[src/rtl/downward_counter.sv]
// Loadable down-counter with start/stop control, optional auto-reload and a
// registered one-cycle terminal-count pulse.
module downward_counter #(
   parameter int WIDTH = 8
) (
   input  logic             clk,
   input  logic             reset,
   input  logic             load,
   input  logic [WIDTH-1:0] load_value,
   input  logic             start,
   input  logic             stop,
   input  logic             auto_reload,
   input  logic             en,
   output logic [WIDTH-1:0] Q,
   output logic             tc,
   output logic             running,
   output logic             done
);

   typedef enum logic [1:0] {
      ST_IDLE = 2'd0,
      ST_RUN  = 2'd1,
      ST_DONE = 2'd2
   } state_t;

   state_t           state_q;
   logic [WIDTH-1:0] count_q;
   logic [WIDTH-1:0] reload_q;
   logic             tc_q;
   logic             running_q;
   logic             done_q;

   // Strobes that would be no-ops in the current state do not block
   // lower-priority inputs on the same edge.
   always_ff @(posedge clk or negedge reset) begin
      if (!reset) begin
         state_q   <= ST_IDLE;
         count_q   <= '0;
         reload_q  <= '0;
         tc_q      <= 1'b0;
         running_q <= 1'b0;
         done_q    <= 1'b0;
      end else begin
         tc_q <= 1'b0;
         if (load) begin
            reload_q  <= load_value;
            count_q   <= load_value;
            state_q   <= ST_IDLE;
            running_q <= 1'b0;
            done_q    <= 1'b0;
         end else if (stop && state_q == ST_RUN) begin
            state_q   <= ST_IDLE;
            running_q <= 1'b0;
         end else if (start && state_q != ST_RUN) begin
            if (state_q == ST_DONE) begin
               count_q <= reload_q;
            end
            state_q   <= ST_RUN;
            running_q <= 1'b1;
            done_q    <= 1'b0;
         end else if (state_q == ST_RUN && en) begin
            if (count_q != '0) begin
               count_q <= count_q - 1'b1;
            end else begin
               tc_q <= 1'b1;
               if (auto_reload) begin
                  count_q <= reload_q;
               end else begin
                  state_q   <= ST_DONE;
                  running_q <= 1'b0;
                  done_q    <= 1'b1;
               end
            end
         end
      end
   end

   assign Q       = count_q;
   assign tc      = tc_q;
   assign running = running_q;
   assign done    = done_q;

endmodule

[config.mk]
export PLATFORM = ihp-sg13g2
export DESIGN_NAME = downward_counter
export DESIGN_NICKNAME = d
export VERILOG_FILES = /design/src/rtl/downward_counter.sv
export SDC_FILE = /design/constraint.sdc
export NUM_CORES = 1
export LEC_CHECK = 0
export BUFFER_PORTS_ARGS = -buffer_cell sg13g2_buf_1
export CORE_MARGIN = 20
export CORE_UTILIZATION = 35
export CTS_CLUSTER_SIZE = 4
export DETAILED_ROUTE_END_ITERATION = 16
export GPL_TIMING_DRIVEN = 0
export HOLD_SLACK_MARGIN = 0.05
export PLACE_DENSITY = 0.64
export SLEW_MARGIN = 40
export SYNTH_ARGS = -nofsm -noshare
export SYNTH_HDL_FRONTEND = slang
export SYNTH_SLANG_ARGS = --single-unit
[constraint.sdc]
create_clock -name clk -period 1.9 [get_ports clk]
set_input_delay 0.285 -clock clk [delete_from_list [all_inputs] [get_ports clk]]
set_output_delay 0.285 -clock clk [all_outputs]
set_load 0.005 [all_outputs]
[ihp-sg13g2_excerpts/config.mk]
# From ihp-sg13g2/config.mk (excerpt)
# A value set with ?= is a default, which the design's own settings replace.
export DONT_USE_CELLS += \
sg13g2_lgcp_1 \
sg13g2_sighold \
sg13g2_slgcp_1 \
sg13g2_dfrbp_2
export CORE_MARGIN ?= 17.5
export PLACE_DENSITY ?= 0.65
export MIN_ROUTING_LAYER    ?= Metal2
export MAX_ROUTING_LAYER    ?= Metal5
[ihp-sg13g2_excerpts/tech.lef]
# From ihp-sg13g2/lef/sg13g2_tech.lef (excerpt)
LAYER Metal2
  TYPE ROUTING ;
  DIRECTION VERTICAL ;
  PITCH 0.48 ;
  WIDTH 0.20 ;
END Metal2
LAYER Metal3
  TYPE ROUTING ;
  DIRECTION HORIZONTAL ;
  PITCH 0.42 ;
  WIDTH 0.20 ;
END Metal3
LAYER Metal4
  TYPE ROUTING ;
  DIRECTION VERTICAL ;
  PITCH 0.48 ;
  WIDTH 0.20 ;
END Metal4
LAYER Metal5
  TYPE ROUTING ;
  DIRECTION HORIZONTAL ;
  PITCH 0.42 ;
  WIDTH 0.20 ;
END Metal5
# From ihp-sg13g2/lef/sg13g2_stdcell.lef (excerpt)
SITE CoreSite
  CLASS CORE ;
  SIZE 0.48 BY 3.78 ;
END CoreSite
[ihp-sg13g2_excerpts/setRC.tcl]
# From ihp-sg13g2/setRC.tcl (excerpt)
# Resistance in kohm and capacitance in pF, per um of wire. Final timing uses extracted values instead.
set_layer_rc -layer Metal2 -resistance 2.53519E-03 -capacitance 1.69121E-04
set_layer_rc -layer Metal3 -resistance 1.54329E-03 -capacitance 1.82832E-04
set_layer_rc -layer Metal4 -resistance 6.31424E-04 -capacitance 1.66454E-04
set_layer_rc -layer Metal5 -resistance 6.84051E-04 -capacitance 8.57431E-05
set_wire_rc -signal -resistance 2.07259E-03 -capacitance 1.73072E-04
set_wire_rc -clock -resistance 2.48603E-03 -capacitance 1.44812E-04
[ihp-sg13g2_excerpts/cells.lib]
/* Excerpt of the cell library that the flow read, with its values unchanged. It holds, for a
   selection of cell families, the type with the most total area after synthesis of the first run.
   It also covers part of the worst setup path after synthesis of the first run. Delay tables are
   given for some arcs of that path. Everything else is left out. */
/* ihp-sg13g2/lib/sg13g2_stdcell_typ_1p20V_25C.lib */
library (sg13g2_stdcell_typ_1p20V_25C) {
  delay_model : table_lookup;
  capacitive_load_unit (1,pf);
  leakage_power_unit : "1pW";
  time_unit : "1ns";
  voltage_unit : "1V";
  nom_temperature : 25;
  nom_voltage : 1.2;
  operating_conditions (sg13g2_stdcell_typ_1p20V_25C) {
    process : 1;
    temperature : 25;
    voltage : 1.2;
  }
  lu_table_template (TIMING_DELAY_7x7ds1) {
    variable_1 : input_net_transition;
    variable_2 : total_output_net_capacitance;
  }
  cell (sg13g2_a21o_1) {
    area : 12.7008;
    cell_leakage_power : 158.296;
    pin (X) {
      direction : "output";
      function : "((A1*A2)+B1)";
    }
    pin (A1) {
      direction : "input";
      capacitance : 0.00271758;
      rise_capacitance : 0.00270998;
      fall_capacitance : 0.00272519;
    }
    pin (A2) {
      direction : "input";
      capacitance : 0.00280734;
      rise_capacitance : 0.00285139;
      fall_capacitance : 0.00276328;
    }
    pin (B1) {
      direction : "input";
      capacitance : 0.00263163;
      rise_capacitance : 0.00269596;
      fall_capacitance : 0.00256731;
    }
  }
  cell (sg13g2_a21oi_2) {
    area : 14.5152;
    pin (Y) {
      direction : "output";
      function : "!((A1*A2)+B1)";
      timing () {
        related_pin : "A2";
        timing_sense : negative_unate;
        timing_type : combinational;
        cell_rise (TIMING_DELAY_7x7ds1) {
          index_1 ("0.0186, 0.0966, 0.174, 0.3294, 0.6408, 1.263, 2.5074");
          index_2 ("0.001, 0.0468, 0.078, 0.1296, 0.216, 0.36, 0.6");
          values ( \
            "0.0509954, 0.185723, 0.276053, 0.425305, 0.674506, 1.09062, 1.78287", \
            "0.0785486, 0.218856, 0.309313, 0.458601, 0.708429, 1.12431, 1.81796", \
            "0.0945351, 0.246691, 0.338073, 0.487466, 0.737381, 1.15398, 1.84574", \
            "0.115043, 0.29586, 0.39299, 0.545452, 0.796008, 1.21197, 1.90491", \
            "0.139365, 0.374467, 0.487033, 0.653668, 0.913164, 1.33236, 2.02566", \
            "0.166534, 0.485578, 0.62723, 0.82579, 1.11708, 1.55978, 2.26214", \
            "0.203125, 0.633946, 0.824522, 1.08217, 1.43557, 1.9471, 2.70491" \
          );
        }
      }
    }
    pin (A1) {
      direction : "input";
      capacitance : 0.00581304;
      rise_capacitance : 0.00575811;
      fall_capacitance : 0.00586796;
    }
    pin (A2) {
      direction : "input";
      capacitance : 0.00608028;
      rise_capacitance : 0.00617136;
      fall_capacitance : 0.0059892;
    }
    pin (B1) {
      direction : "input";
      capacitance : 0.00564011;
      rise_capacitance : 0.00578165;
      fall_capacitance : 0.00549856;
    }
  }
  cell (sg13g2_dfrbpq_1) {
    area : 48.9888;
    cell_leakage_power : 510.516;
    pin (Q) {
      direction : "output";
      function : "IQ";
      timing () {
        related_pin : "CLK";
        timing_sense : non_unate;
        timing_type : rising_edge;
        cell_fall (TIMING_DELAY_7x7ds1) {
          index_1 ("0.0186, 0.0966, 0.174, 0.3294, 0.6408, 1.263, 2.5074");
          index_2 ("0.001, 0.0234, 0.039, 0.0648, 0.108, 0.18, 0.3");
          values ( \
            "0.154285, 0.209118, 0.243731, 0.300859, 0.396453, 0.555453, 0.820278", \
            "0.191894, 0.246853, 0.281603, 0.338701, 0.434144, 0.593605, 0.857955", \
            "0.217177, 0.272107, 0.306819, 0.363899, 0.459339, 0.618299, 0.883161", \
            "0.253708, 0.308658, 0.343414, 0.400468, 0.495945, 0.654813, 0.919667", \
            "0.304544, 0.359502, 0.394272, 0.451322, 0.546755, 0.705678, 0.97054", \
            "0.373717, 0.428682, 0.463415, 0.520528, 0.615938, 0.774976, 1.03977", \
            "0.460282, 0.51517, 0.549932, 0.607023, 0.702482, 0.861511, 1.12629" \
          );
        }
      }
    }
    pin (CLK) {
      direction : "input";
      capacitance : 0.00276968;
      rise_capacitance : 0.00296935;
      fall_capacitance : 0.00253673;
    }
    pin (D) {
      direction : "input";
      capacitance : 0.00141962;
      rise_capacitance : 0.00140953;
      fall_capacitance : 0.00142972;
    }
    pin (RESET_B) {
      direction : "input";
      capacitance : 0.00508666;
      rise_capacitance : 0.00509659;
      fall_capacitance : 0.00507838;
    }
    ff (IQ,IQN) {
      clear : "RESET_B'";
      clocked_on : "CLK";
      next_state : "D";
    }
  }
  cell (sg13g2_mux2_1) {
    area : 18.144;
    cell_leakage_power : 246.339;
    pin (X) {
      direction : "output";
      function : "(!S*A0)+(S*A1)";
    }
    pin (A0) {
      direction : "input";
      capacitance : 0.00278055;
      rise_capacitance : 0.00282301;
      fall_capacitance : 0.00273808;
    }
    pin (A1) {
      direction : "input";
      capacitance : 0.00288461;
      rise_capacitance : 0.0029269;
      fall_capacitance : 0.00284232;
    }
    pin (S) {
      direction : "input";
      capacitance : 0.00505031;
      rise_capacitance : 0.00509659;
      fall_capacitance : 0.00500403;
    }
  }
  cell (sg13g2_o21ai_1) {
    area : 9.072;
    cell_leakage_power : 126.64;
    pin (Y) {
      direction : "output";
      function : "!((A1+A2)*B1)";
    }
    pin (A1) {
      direction : "input";
      capacitance : 0.00337155;
      rise_capacitance : 0.00346418;
      fall_capacitance : 0.00327892;
    }
    pin (A2) {
      direction : "input";
      capacitance : 0.0033406;
      rise_capacitance : 0.00352754;
      fall_capacitance : 0.00315366;
    }
    pin (B1) {
      direction : "input";
      capacitance : 0.00320963;
      rise_capacitance : 0.00329962;
      fall_capacitance : 0.00311964;
    }
  }
}
Word level (Yosys, flattened, before mapping):

Cells that the tools add are included.

* add/sub/neg operators: 1
* multipliers: 0
* div/mod/pow operators: 0
* magnitude comparators: 0
* equal/unequal tests: 9
* shift-type cells: 0
* mux-type cells: 30
* bitwise logic cells: 0
* reduce and logical (&&, ||, !) cells: 10

Operators by type and width (number)
* $mux W8: 7
* $mux W1: 17
* $mux W2: 6
* $reduce_and A4 Y1: 2
* $reduce_bool A4 Y1: 2
* $reduce_bool A8 Y1: 1
* $sub A8 B1 Y8 const B: 1
* $ne A3 B2 Y1 const B: 2
* $ne A4 B2 Y1 const B: 1
* $ne A4 B4 Y1 const B: 1
* $logic_and A1 B1 Y1: 3
* $ne A3 B3 Y1 const B: 1
* $reduce_and A3 Y1: 1
* $reduce_bool A3 Y1: 1
* $eq A2 B1 Y1 const B: 1
* $eq A2 B2 Y1 const B: 1
* $ne A2 B1 Y1 const B: 1
* $ne A2 B2 Y1 const B: 1

* flip-flop bits (word level): 21
* latch bits: 0
* RAM bits: 0
* memory bits (read-only): 0
* input port bits: 15
* output and inout bits: 11
* logic and storage cells: 56
* memories: 0

Longest topological paths before layout:

Gate-level depths: netlist of the first run.

* depth in word-level cells: 6
* depth in mapped cells: 6
* depth with buffers taken out: 5

Least setup slack after synthesis of the first run:

No wires, ideal clock.

* path type: register to register
* start: register count_q[0] (netlist: Q[0])
* end: register count_q[0] (netlist: Q[0])
* setup time: 0.122 ns
* arrival time: 1.079 ns
* required time: 1.778 ns
* setup slack: 0.699 ns
* stages on the path, launching flop included: 7
* buffers on the path: 1
* clock period less this slack: 1.201 ns
* path through: dfrbpq_1 > nor4_2 > nand3b_1 > a21oi_2 > or2_1 > buf_8 > mux2_1

* word-level cells in the longest chain between the ends: 6
* elaborated cells between the ends (all ways): 9
* those cells by class: add/sub: 1; mux: 5; reduce/logical: 3

Ends and longest elaborated chain
* start: declaration: RTL line 27 `logic [WIDTH-1:0] count_q;`
* start signal: assignment: RTL line 47 `count_q <= load_value;`
* start signal: assignment: RTL line 56 `count_q <= reload_q;`
* start signal: assignment: RTL line 63 `count_q <= count_q - 1'b1;`
* $sub A8 B1 Y8 or $reduce_bool A8 Y1 (tied branches): RTL line 63, 62
* $mux W8: RTL line 62 `if (count_q != '0) begin`
* $mux W8: RTL line 61 `end else if (state_q == ST_RUN && en) begin`
* $mux W8: RTL line 54 `end else if (start && state_q != ST_RUN) begin`
* $mux W8: RTL line 51 `end else if (stop && state_q == ST_RUN) begin`
* $mux W8: RTL line 45 `if (load) begin`

Several ways; a longest one is shown, not always the timed one. The select of a mux whose other input is x is not followed.
A chain may end at the register's enable or synchronous reset.

Worst setup path in the final report of the first run:

* start: input load
* end: register count_q[4] (netlist: Q[4])

* word-level cells in the longest chain between the ends: 2
* elaborated cells between the ends (all ways): 6
* those cells by class: eq/ne: 2; mux: 1; reduce/logical: 3

Ends and longest elaborated chain
* start: declaration: RTL line 8 `input logic load,`
* $ne A3 B2 Y1 (no line), or another cell as far along
* $reduce_and A4 Y1 (no line)

Several ways; a longest one is shown, not always the timed one.

Use of the excerpt's cells after synthesis of the first run:

Instances and area
* dfrbpq_1: number 20, area of all instances 979.8 sq um
* o21ai_1: number 20, area of all instances 181.4 sq um
* a21o_1: number 11, area of all instances 139.7 sq um
* mux2_1: number 7, area of all instances 127.0 sq um
* a21oi_2: number 1, area of all instances 14.5 sq um
* types not in the excerpt (19): number 76, area of all instances 722.0 sq um
* all cells: number 135, area of all instances 2164.4 sq um

Cell delays on the worst setup path before layout of the first run:

No wires, ideal clock.

* path type: register to register
* clock arrival at the launching flip-flop: 0.0000 ns

Arcs
* dfrbpq_1: pins CLK to Q, edge in and out rise to fall, slew at the input 0.0000 ns, load capacitance 0.0252 pF, arc delay 0.2040 ns, output arrival 0.2040 ns
* nor4_2: pins A to Y, edge in and out fall to rise, slew at the input 0.0839 ns, load capacitance 0.0207 pF, arc delay 0.2512 ns, output arrival 0.4553 ns
* nand3b_1: pins B to Y, edge in and out rise to fall, slew at the input 0.2350 ns, load capacitance 0.0060 pF, arc delay 0.1452 ns, output arrival 0.6005 ns
* a21oi_2: pins A2 to Y, edge in and out fall to rise, slew at the input 0.1013 ns, load capacitance 0.0197 pF, arc delay 0.1372 ns, output arrival 0.7377 ns
* or2_1: pins B to X, edge in and out rise to rise, slew at the input 0.1114 ns, load capacitance 0.0087 pF, arc delay 0.1134 ns, output arrival 0.8510 ns
* buf_8: pins A to X, edge in and out rise to rise, slew at the input 0.0480 ns, load capacitance 0.0326 pF, arc delay 0.0826 ns, output arrival 0.9336 ns
* mux2_1: pins S to X, edge in and out rise to fall, slew at the input 0.0309 ns, load capacitance 0.0014 pF, arc delay 0.1451 ns, output arrival 1.0787 ns

* arrival time: 1.0787 ns
* required time: 1.7778 ns
* setup slack: 0.6991 ns

==> results of run 1 <==
-- critical path, stage by stage --
cell and delay, ns:
buf_1 0.08, buf_1 0.18, buf_1 0.14, buf_1 0.19, buf_1 0.15, buf_1 0.21
a221oi_1 0.13, o21ai_1 0.10
-- synthesized netlist by cell type (all sizes together) --
cell type	number
a22oi	4
and2	5
buf	6
o21ai	20
nand3	2
nor2b	6
a21o	11
and3	2
nand2b	2
nor3	3
nand2	10
a21oi	7
nor2	4
inv	11
or4	1
a221oi	7
nor4	4
dfrbpq	20
nand3b	1
mux2	7
or2	2
-- sequential cells by signal, indices dropped and copies added (netlist names) --
signal and cells:
done 1, reload_q 8, tc 1, state_q 2, Q 8
-- metrics by stage --
stage	worst slack [ns]	power (W)	util, %	area [µm²]
floorplan	0.6991	0.0008145	-	2165
global placement	0.5438	0.0008855	39.54	2339
detailed placement	0.2839	0.0008983	40.64	2404
CTS	0.4824	0.001093	41.87	2477
global route	0.3601	0.001134	41.87	2477
finish	0.4815	0.001082	41.87	2477
-- final timing paths --
path	startpoint	to	slack [ns]	depth (start not counted)
max in group asynchronous	reset	Q[3]	1.13	3
min in group asynchronous	reset	reload_q[6]	0.45	2
worst min register to register	reload_q[5]	reload_q[5]	0.30	2
worst max register to register	Q[0]	Q[1]	0.50	6
worst max-delay path	load	Q[4]	0.48	8
worst min-delay path	stop	tc	0.25	2
-- layout by cell type, fill, tap and decap left out, drive strengths merged, types with 3 or more instances in the layout --
cell type,count
a221oi,7
a22oi,4
inv,11
buf,44
nor4,4
nand2,10
a21o,11
dfrbpq,20
a21oi,7
nor2,4
o21ai,20
and2,5
nor2b,6
mux2,7
nor3,3
-- power by group --
group | switching (W) | internal, W | total [W]
Sequential | 0.0000465 | 0.000636 | 0.000683
Clock | 0.0000939 | 0.0000967 | 0.000191
Combinational | 0.000112 | 0.0000963 | 0.000209
-- cell families after synthesis --
logic type	synth area share [%]
AOI/OAI and AO/OA	24.72
and+or+nand+nor	18.61
DFF	45.27
buffers and inverters	5.533
muxes	5.868
-- final cells by class --
cell class	count	area (µm²)	share of cell area, %
clock buffer	5	72.58	2.930
sequential	20	979.8	39.56
timing repair buffer	33	239.5	9.670
buffer	6	59.88	2.418
inverter	11	59.88	2.418
multi-input combinational	98	1065	43.00
-- per-layer routing --
metal	global-route usage, %	vias up
Metal1	-	580
Metal2	12.91	528
Metal3	7.369	47
Metal4	0.2740	0
Metal5	0	-
==> flow_metrics.tcl, run 1 <==
set metrics [dict create \
    cts.sinks 20 \
    post_drt_wl_per_cell_um 27.57 \
    hold_slack_ns 0.2504 \
    min_path_type "input port to register" \
    seq_area_frac_synth_pct 45.27 \
    cts_buffers 5 \
    cts_tree "done" \
    syn-num-nets 150 \
    yosysWarnings 1 \
    ir_drop_mv 2.358 \
    slew_violations 0 \
    highest_layer "Metal4" \
    synth_top_area_cell "dfrbpq_1" \
    critPathArrivalTime_ns 1.48 \
    cts_setup_buffers 0 \
    die_h_um 118.6 \
    gp_congestion 0.4794 \
    drive_gt1_share_pct 5.780 \
    dieWidth_um 118.6 \
    syn_inst 135 \
    n_fill_cell 386 \
    overflow 0 \
    path_clk_slew_ns 0.04 \
    avgSynthCellArea_um2 16.03 \
    first_global_vias 1174 \
    area_growth_pct 14.42 \
    taps 0 \
    finalCritPeriodShare_pct 74.66 \
    finalSetupTns_ns 0 \
    crit_path_end_kind "register" \
    numPortBuffers 24 \
    status "finished clean" \
    dp_cells 168 \
    vias 1155 \
    maxCapViolCount 0 \
    hpwlAfterDp_um 3766 \
    max_freq_mhz 704.9 \
    synth_top_area_share_pct 45.27 \
    setup_viol 0 \
    ant_nets 0 \
    dr.pass1.iters 4 \
    grt_usage_pct 4.945 \
    final_cells 173 \
    ios 26 \
    cp-start-kind "input port" \
    ys_types 24 \
    finalWirelength_um 4770 \
    core_um2 5915 \
    post_cts_resized 0 \
    syn_area_um2 2165 \
    crit_fanout 8 \
    leakage_nw 222.0 \
    cp.required_ns 1.96 \
    min_period_ns 1.419 \
    worst_slew_margin_rel_pct 88.04 \
    crit_type "input port to register" \
    grt_first_pass_wirelength_um 7516 \
    skew_ns 0.003656 \
    nets 190 \
    cts-root-buf "buf_4" \
    antennaDiodeCount 0 \
    post_drt_via_cell_ratio 6.676 \
    htreeDepth 2 \
    grt_max_degree 9 \
    drt_iter0_markers 103 \
    grt_antenna_before_repair 0 \
    cts_hold_buffers 0 \
    clock_latency_ns 0.19 \
    metal4RoutedLength_um 309 \
    drv_fanout 0 \
    floorplan.initialDensity_pct 36.60 \
    power_density_nw_per_um2 437.0 \
    row_count 20 \
    grt_setup_unrepaired "no" \
    max_slew.worst_pin.slew_ns 0.2999 \
    drt-metal2-wl_um 2330 \
    cts_buffer_depth 2 \
    ys_top_cells_by_area "dfrbpq_1 45%, o21ai_1 8.4%, a21o_1 6.5%" \
    dieArea_um2 14080 \
    hold_viol 0 \
    drc 0 \
    routed-wl-metal3_um 2129 \
    ys_ff_latch 20 \
]
Note: power is estimated with default switching activity, not from simulation.
==> run 2, diff against run 1 <==
Settings changed: PLACE_DENSITY 0.64 to 0.66.
Clock period 1.9 ns to 1.2 ns, I/O delays scaled along.
==> run 2 against run 1 <==
Net effect: sequential share of layout area is 0.95 points lower; non-clock buffer count rose by 8; total power rose by 63%; via count up 1.5%; core utilization rose by 1.7 points; combinational power is 78% higher; global-route usage shrank 0.15 points; worst hold slack worse by 0.10 ns; critical path depth shrank 1; count of clock-buffer cells in the layout stayed put; sequential cell count unchanged; critical endpoint is now Q[5]; largest cell class unchanged.
==> flow_metrics.tcl, run 2 (synthesis gave the netlist of run 1 again) <==
set metrics [dict create \
    status "finished clean" \
    leakage_nw 216.8 \
    rr_worst_depth 7 \
    dr.pass1.iters 4 \
    final_common_cell "buf_1" \
    gp_congestion 0.4827 \
    max_slew.worst_pin.slew_ns 0.2349 \
    cts_buffers 5 \
    cp-start-kind "register" \
    cpMostUsedCell "o21ai_1" \
    cp.required_ns 1.27 \
    critPathLaunch "Q[7]" \
    crit_slowest_cell "dfrbpq_2" \
    core_um2 5915 \
    crit_path_end_kind "register" \
    ant_nets 0 \
    ios 26 \
    slew_violations 0 \
    crit_type "register to register" \
    cts_hold_buffers 0 \
    floorplan.initialDensity_pct 36.60 \
    taps 0 \
    hold_start "stop" \
    cts.sinks 20 \
    antennaDiodeCount 0 \
    drt_iter0_markers 93 \
    critPathArrivalTime_ns 1.22 \
    dieWidth_um 118.6 \
    whs_path_depth 2 \
    hpwlAfterDp_um 3612 \
    crit_chain "nor4_2 > buf_2 > buf_1 > a22oi_1 > o21ai_1 > o21ai_1 > mux2_1" \
    clock_latency_ns 0.19 \
    post_drt_wl_per_cell_um 26.02 \
    hold_viol 0 \
    final_cell_mix "40 x buf_1, 20 x o21ai_1, 11 x inv_1, 11 x a21o_1, 11 x dfrbpq_1" \
    htreeDepth 2 \
    finalWirelength_um 4709 \
    r2r-start "Q[7]" \
    skew_ns 0.003408 \
    die_h_um 118.6 \
    grt_max_degree 9 \
    nets 198 \
    numPortBuffers 24 \
    cts_buffer_depth 2 \
    finalCritPeriodShare_pct 95.53 \
    vias 1172 \
    cts_tree "done" \
    drive_gt1_share_pct 16.57 \
    grt_usage_pct 4.791 \
    max_freq_mhz 872.4 \
    n_fill_cell 380 \
    setup_viol 0 \
    post_drt_via_cell_ratio 6.475 \
    first_global_vias 1177 \
    ff2ff_setup_slack_ns 0.05 \
    dieArea_um2 14080 \
    rr_endpoint "Q[5]" \
    min_period_ns 1.146 \
    worst_slew_margin_rel_pct 90.63 \
    drv_fanout 0 \
    cts-root-buf "buf_4" \
    row_count 20 \
    hold_path_end "tc" \
    crit_fanout 4 \
    power_density_nw_per_um2 682.4 \
    slowest_delay_ns 0.20 \
    area_growth_pct 19.20 \
    drc 0 \
    ir_drop_mv 3.195 \
    min_path_type "input port to register" \
    maxCapViolCount 0 \
    final_util_pct 43.62 \
    path_clk_slew_ns 0.04 \
    overflow 0 \
    grt_first_pass_wirelength_um 7351 \
    finalSetupTns_ns 0 \
    grt_setup_unrepaired "yes" \
    grt_antenna_before_repair 0 \
]
-- run 2: cell types whose count changed in the layout (fill, tap and decap cells not counted), sizes merged --
cell,change
buf,+8
-- run 2: final cells by class --
cell class	instances	area (µm²)	area share, %
multi-input combinational	98	1083	41.98
sequential	20	996.1	38.61
timing repair buffer	41	308.4	11.95
clock buffer	5	72.58	2.813
buffer	6	59.88	2.321
inverter	11	59.88	2.321
-- run 2: per-stage QoR --
step / hold WS, ns / setup slack, ns / area [µm²] / cells / total power (W)
2_1_floorplan: 0.2414 / 0.005001 / 2165 / 135 / 0.001290
3_3_place_gp: 0.2793 / -0.1526 / 2339 / 159 / 0.001403
3_5_place_dp: 0.2828 / -0.2577 / 2404 / 168 / 0.001421
4_1_cts: 0.1389 / 0.001641 / 2544 / 180 / 0.001744
5_1_grt: 0.1417 / -0.003615 / 2580 / 181 / 0.001841
6_report: 0.1490 / 0.05370 / 2580 / 181 / 0.001761
-- run 2: worst max path at each step --
stage / cells past startpoint / to / slack (ns)
CTS: 7 / Q[1] / 0.002
detailed placement: 8 / Q[4] / -0.26
finish: 7 / Q[5] / 0.05
global route: 7 / Q[5] / -0.004
global placement: 6 / Q[1] / -0.15
floorplan: 6 / Q[1] / 0.005
-- run 2: repair_timing --
| item | 4_1_cts | 5_1_grt |
|---|---|---|
| setup endpoints to repair | 13 | 13 |
| endpoints found under the hold margin | 0 | 0 |
| pin swaps | 4 | 5 |
| setup buffers | 7 | 2 |
| resized for setup | 5 | 15 |
-- run 2: report_power, final --
group / internal, W / switching, W / total, W
combinational: 0.000177 / 0.000194 / 0.000371
sequential: 0.00102 / 0.0000694 / 0.00109
clock: 0.000153 / 0.000145 / 0.000298
total: 0.00135 / 0.000408 / 0.00176
-- run 2: routing by layer --
layer | GRT usage (%) | vias up | wire, µm
Metal2 | 12.12 | 534 | 2436
Metal5 | 0 | - | 0
Metal4 | 0.3082 | 0 | 213
Metal3 | 7.394 | 39 | 2059
Metal1 | - | 599 | -
-- run 2: critical path, delay by kind of cell, from the launching register on --
kind | cells | cell delay (ns)
AND/OR/NAND/NOR | 1 | 0.19
flip-flops | 1 | 0.20
AO/OA/AOI/OAI | 3 | 0.33
multiplexers | 1 | 0.11
buffers and inverters | 2 | 0.20
==> run 3, diff against run 2 <==
Settings changed: CORE_UTILIZATION 35 to 50, PLACE_DENSITY 0.66 to 0.86.
==> run 3 against run 2 <==
Net effect: routed wire length grew 3.8%; cell count grew 3.9%; total power shrank 2.5%; maximum frequency shrank 1.2%; largest cell class unchanged; via count grew 8.4%; clock power shrank 26%; critical endpoint unchanged; worst hold slack gained 0.0065 ns; count of clock-buffer cells in the layout is the same; sequential cell count is the same.
==> flow_metrics.tcl, run 3 (synthesis gave the netlist of run 1 again) <==
set metrics [dict create \
    drive_gt1_share_pct 18.09 \
    post-place-ws_ns -0.2421 \
    seqPwrFrac_pct 63.4 \
    cts_buffer_depth 2 \
    cp.required_ns 1.28 \
    antennaDiodeCount 0 \
    gp_congestion 0.4972 \
    switching_share_pct 24.59 \
    clockPowerShare_pct 13.0 \
    area_growth_pct 21.04 \
    dieArea_um2 11190 \
    min_period_ns 1.160 \
    crit_slowest_cell "dfrbpq_2" \
    post_drt_wl_per_cell_um 26.00 \
    max_freq_mhz 861.8 \
    finalWirelength_um 4888 \
    fin_ws_ns 0.03957 \
    ant_nets 0 \
    numPortBuffers 24 \
    clock_latency_ns 0.20 \
    vias 1271 \
    slowest_delay_ns 0.22 \
    dieWidth_um 105.8 \
    skew_ns 0.009424 \
    hold_viol 0 \
    drv_fanout 0 \
    drt-metal2-wl_um 2472 \
    crit_path_end_kind "register" \
    hold_slack_ns 0.1555 \
    cts.sinks 20 \
    core_um2 3948 \
    taps 0 \
    dr.pass1.iters 4 \
    grt_max_degree 9 \
    grt_usage_pct 6.305 \
    slew_violations 0 \
    finalSetupTns_ns 0 \
    n_fill_cell 205 \
    nets 205 \
    worst_slew_margin_rel_pct 90.23 \
    maxCapViolCount 0 \
    cts_hold_buffers 0 \
    power_density_nw_per_um2 655.3 \
    combPwrFrac_pct 23.7 \
    power.total_w 0.001717 \
    drc 0 \
    ir_drop_mv 6.149 \
    ios 26 \
    row_count 16 \
    drt_iter0_markers 128 \
    netSwitchingPower_w 0.0004222 \
    crit_type "register to register" \
    intPower_w 0.001295 \
    htreeDepth 2 \
    overflow 0 \
    first_global_vias 1170 \
    cts_tree "done" \
    floorplan.initialDensity_pct 54.83 \
    grt_setup_unrepaired "yes" \
    leakage_nw 95.71 \
    routed-wl-metal3_um 2063 \
    post_drt_via_cell_ratio 6.761 \
    die_h_um 105.8 \
    final_common_cell "buf_1" \
    setup_viol 0 \
    final_cell_mix "46 x buf_1, 20 x o21ai_1, 12 x buf_2" \
    cts-root-buf "buf_2" \
    critPathArrivalTime_ns 1.24 \
    min_path_type "input port to register" \
    grt_first_pass_wirelength_um 7639 \
    finalCritPeriodShare_pct 96.70 \
    max_slew.worst_pin.slew_ns 0.2450 \
    grt_antenna_before_repair 0 \
    status "finished clean" \
    cts_buffers 5 \
    cp.buffers_inverters 2 \
    crit_chain "nor4_2 > buf_2 > buf_2 > a22oi_1 > o21ai_1 > o21ai_1 > mux2_1" \
    metal4RoutedLength_um 352 \
    hpwlAfterDp_um 3640 \
    path_clk_slew_ns 0.06 \
    crit_fanout 6 \
    path_delay_family "compound AO/OA/AOI/OAI gates" \
    cp-start-kind "register" \
]
## run 3: path summary, 6_finish.rpt
kind	start	end	slack, ns	cells after the start
worst max-delay path	Q[5]	Q[5]	0.04	7
min in group asynchronous	reset	reload_q[7]	0.33	2
worst max register to register	Q[5]	Q[5]	0.04	7
max in group asynchronous	reset	Q[5]	0.56	3
worst min register to register	done	done	0.30	2
worst min-delay path	load_value[1]	reload_q[1]	0.16	3
## run 3: worst min-delay path, cell delays in order
cell and delay [ns]:
buf_1 0.06, nand2_1 0.05, nand2_1 0.04
## run 3: what timing repair did
item	4_1_cts	5_1_grt
pin swaps	4	6
gates resized for setup	5	18
setup buffers	5	10
endpoints found under the setup margin	11	10
gates cloned	0	0
## run 3: layout make-up
type | count | area (µm²) | area share (%)
multi-input combinational | 98 | 1096 | 41.83
inverter | 11 | 59.88 | 2.285
buffer | 6 | 59.88 | 2.285
timing repair buffer | 48 | 361.1 | 13.78
sequential | 20 | 997.9 | 38.09
clock buffer | 5 | 45.36 | 1.731
## run 3: stage by stage
stage | instances | utilization (%) | area [µm²]
2_1_floorplan | 135 | - | 2165
3_3_place_gp | 159 | 59.24 | 2339
3_5_place_dp | 168 | 60.89 | 2404
4_1_cts | 178 | 63.33 | 2500
5_1_grt | 188 | 66.36 | 2620
6_report | 188 | 66.36 | 2620
## run 3: power groups by stage
stage               clock network [W]  registers (W)  logic [W]
floorplan                           0        0.00107   0.000215
global placement                    0        0.00108   0.000312
detailed placement                  0        0.00109   0.000332
CTS                          0.000229        0.00108   0.000351
global route                 0.000252        0.00109   0.000453
finish                       0.000222        0.00109   0.000407
## run 3: layer usage
layer / GRT usage [%] / part of all wire (%) / vias to the layer above
Metal4: 0.1774 / 7.2 / 0
Metal1: - / - / 608
Metal2: 16.85 / 51 / 595
Metal3: 9.223 / 42 / 68
Metal5: 0 / 0 / -
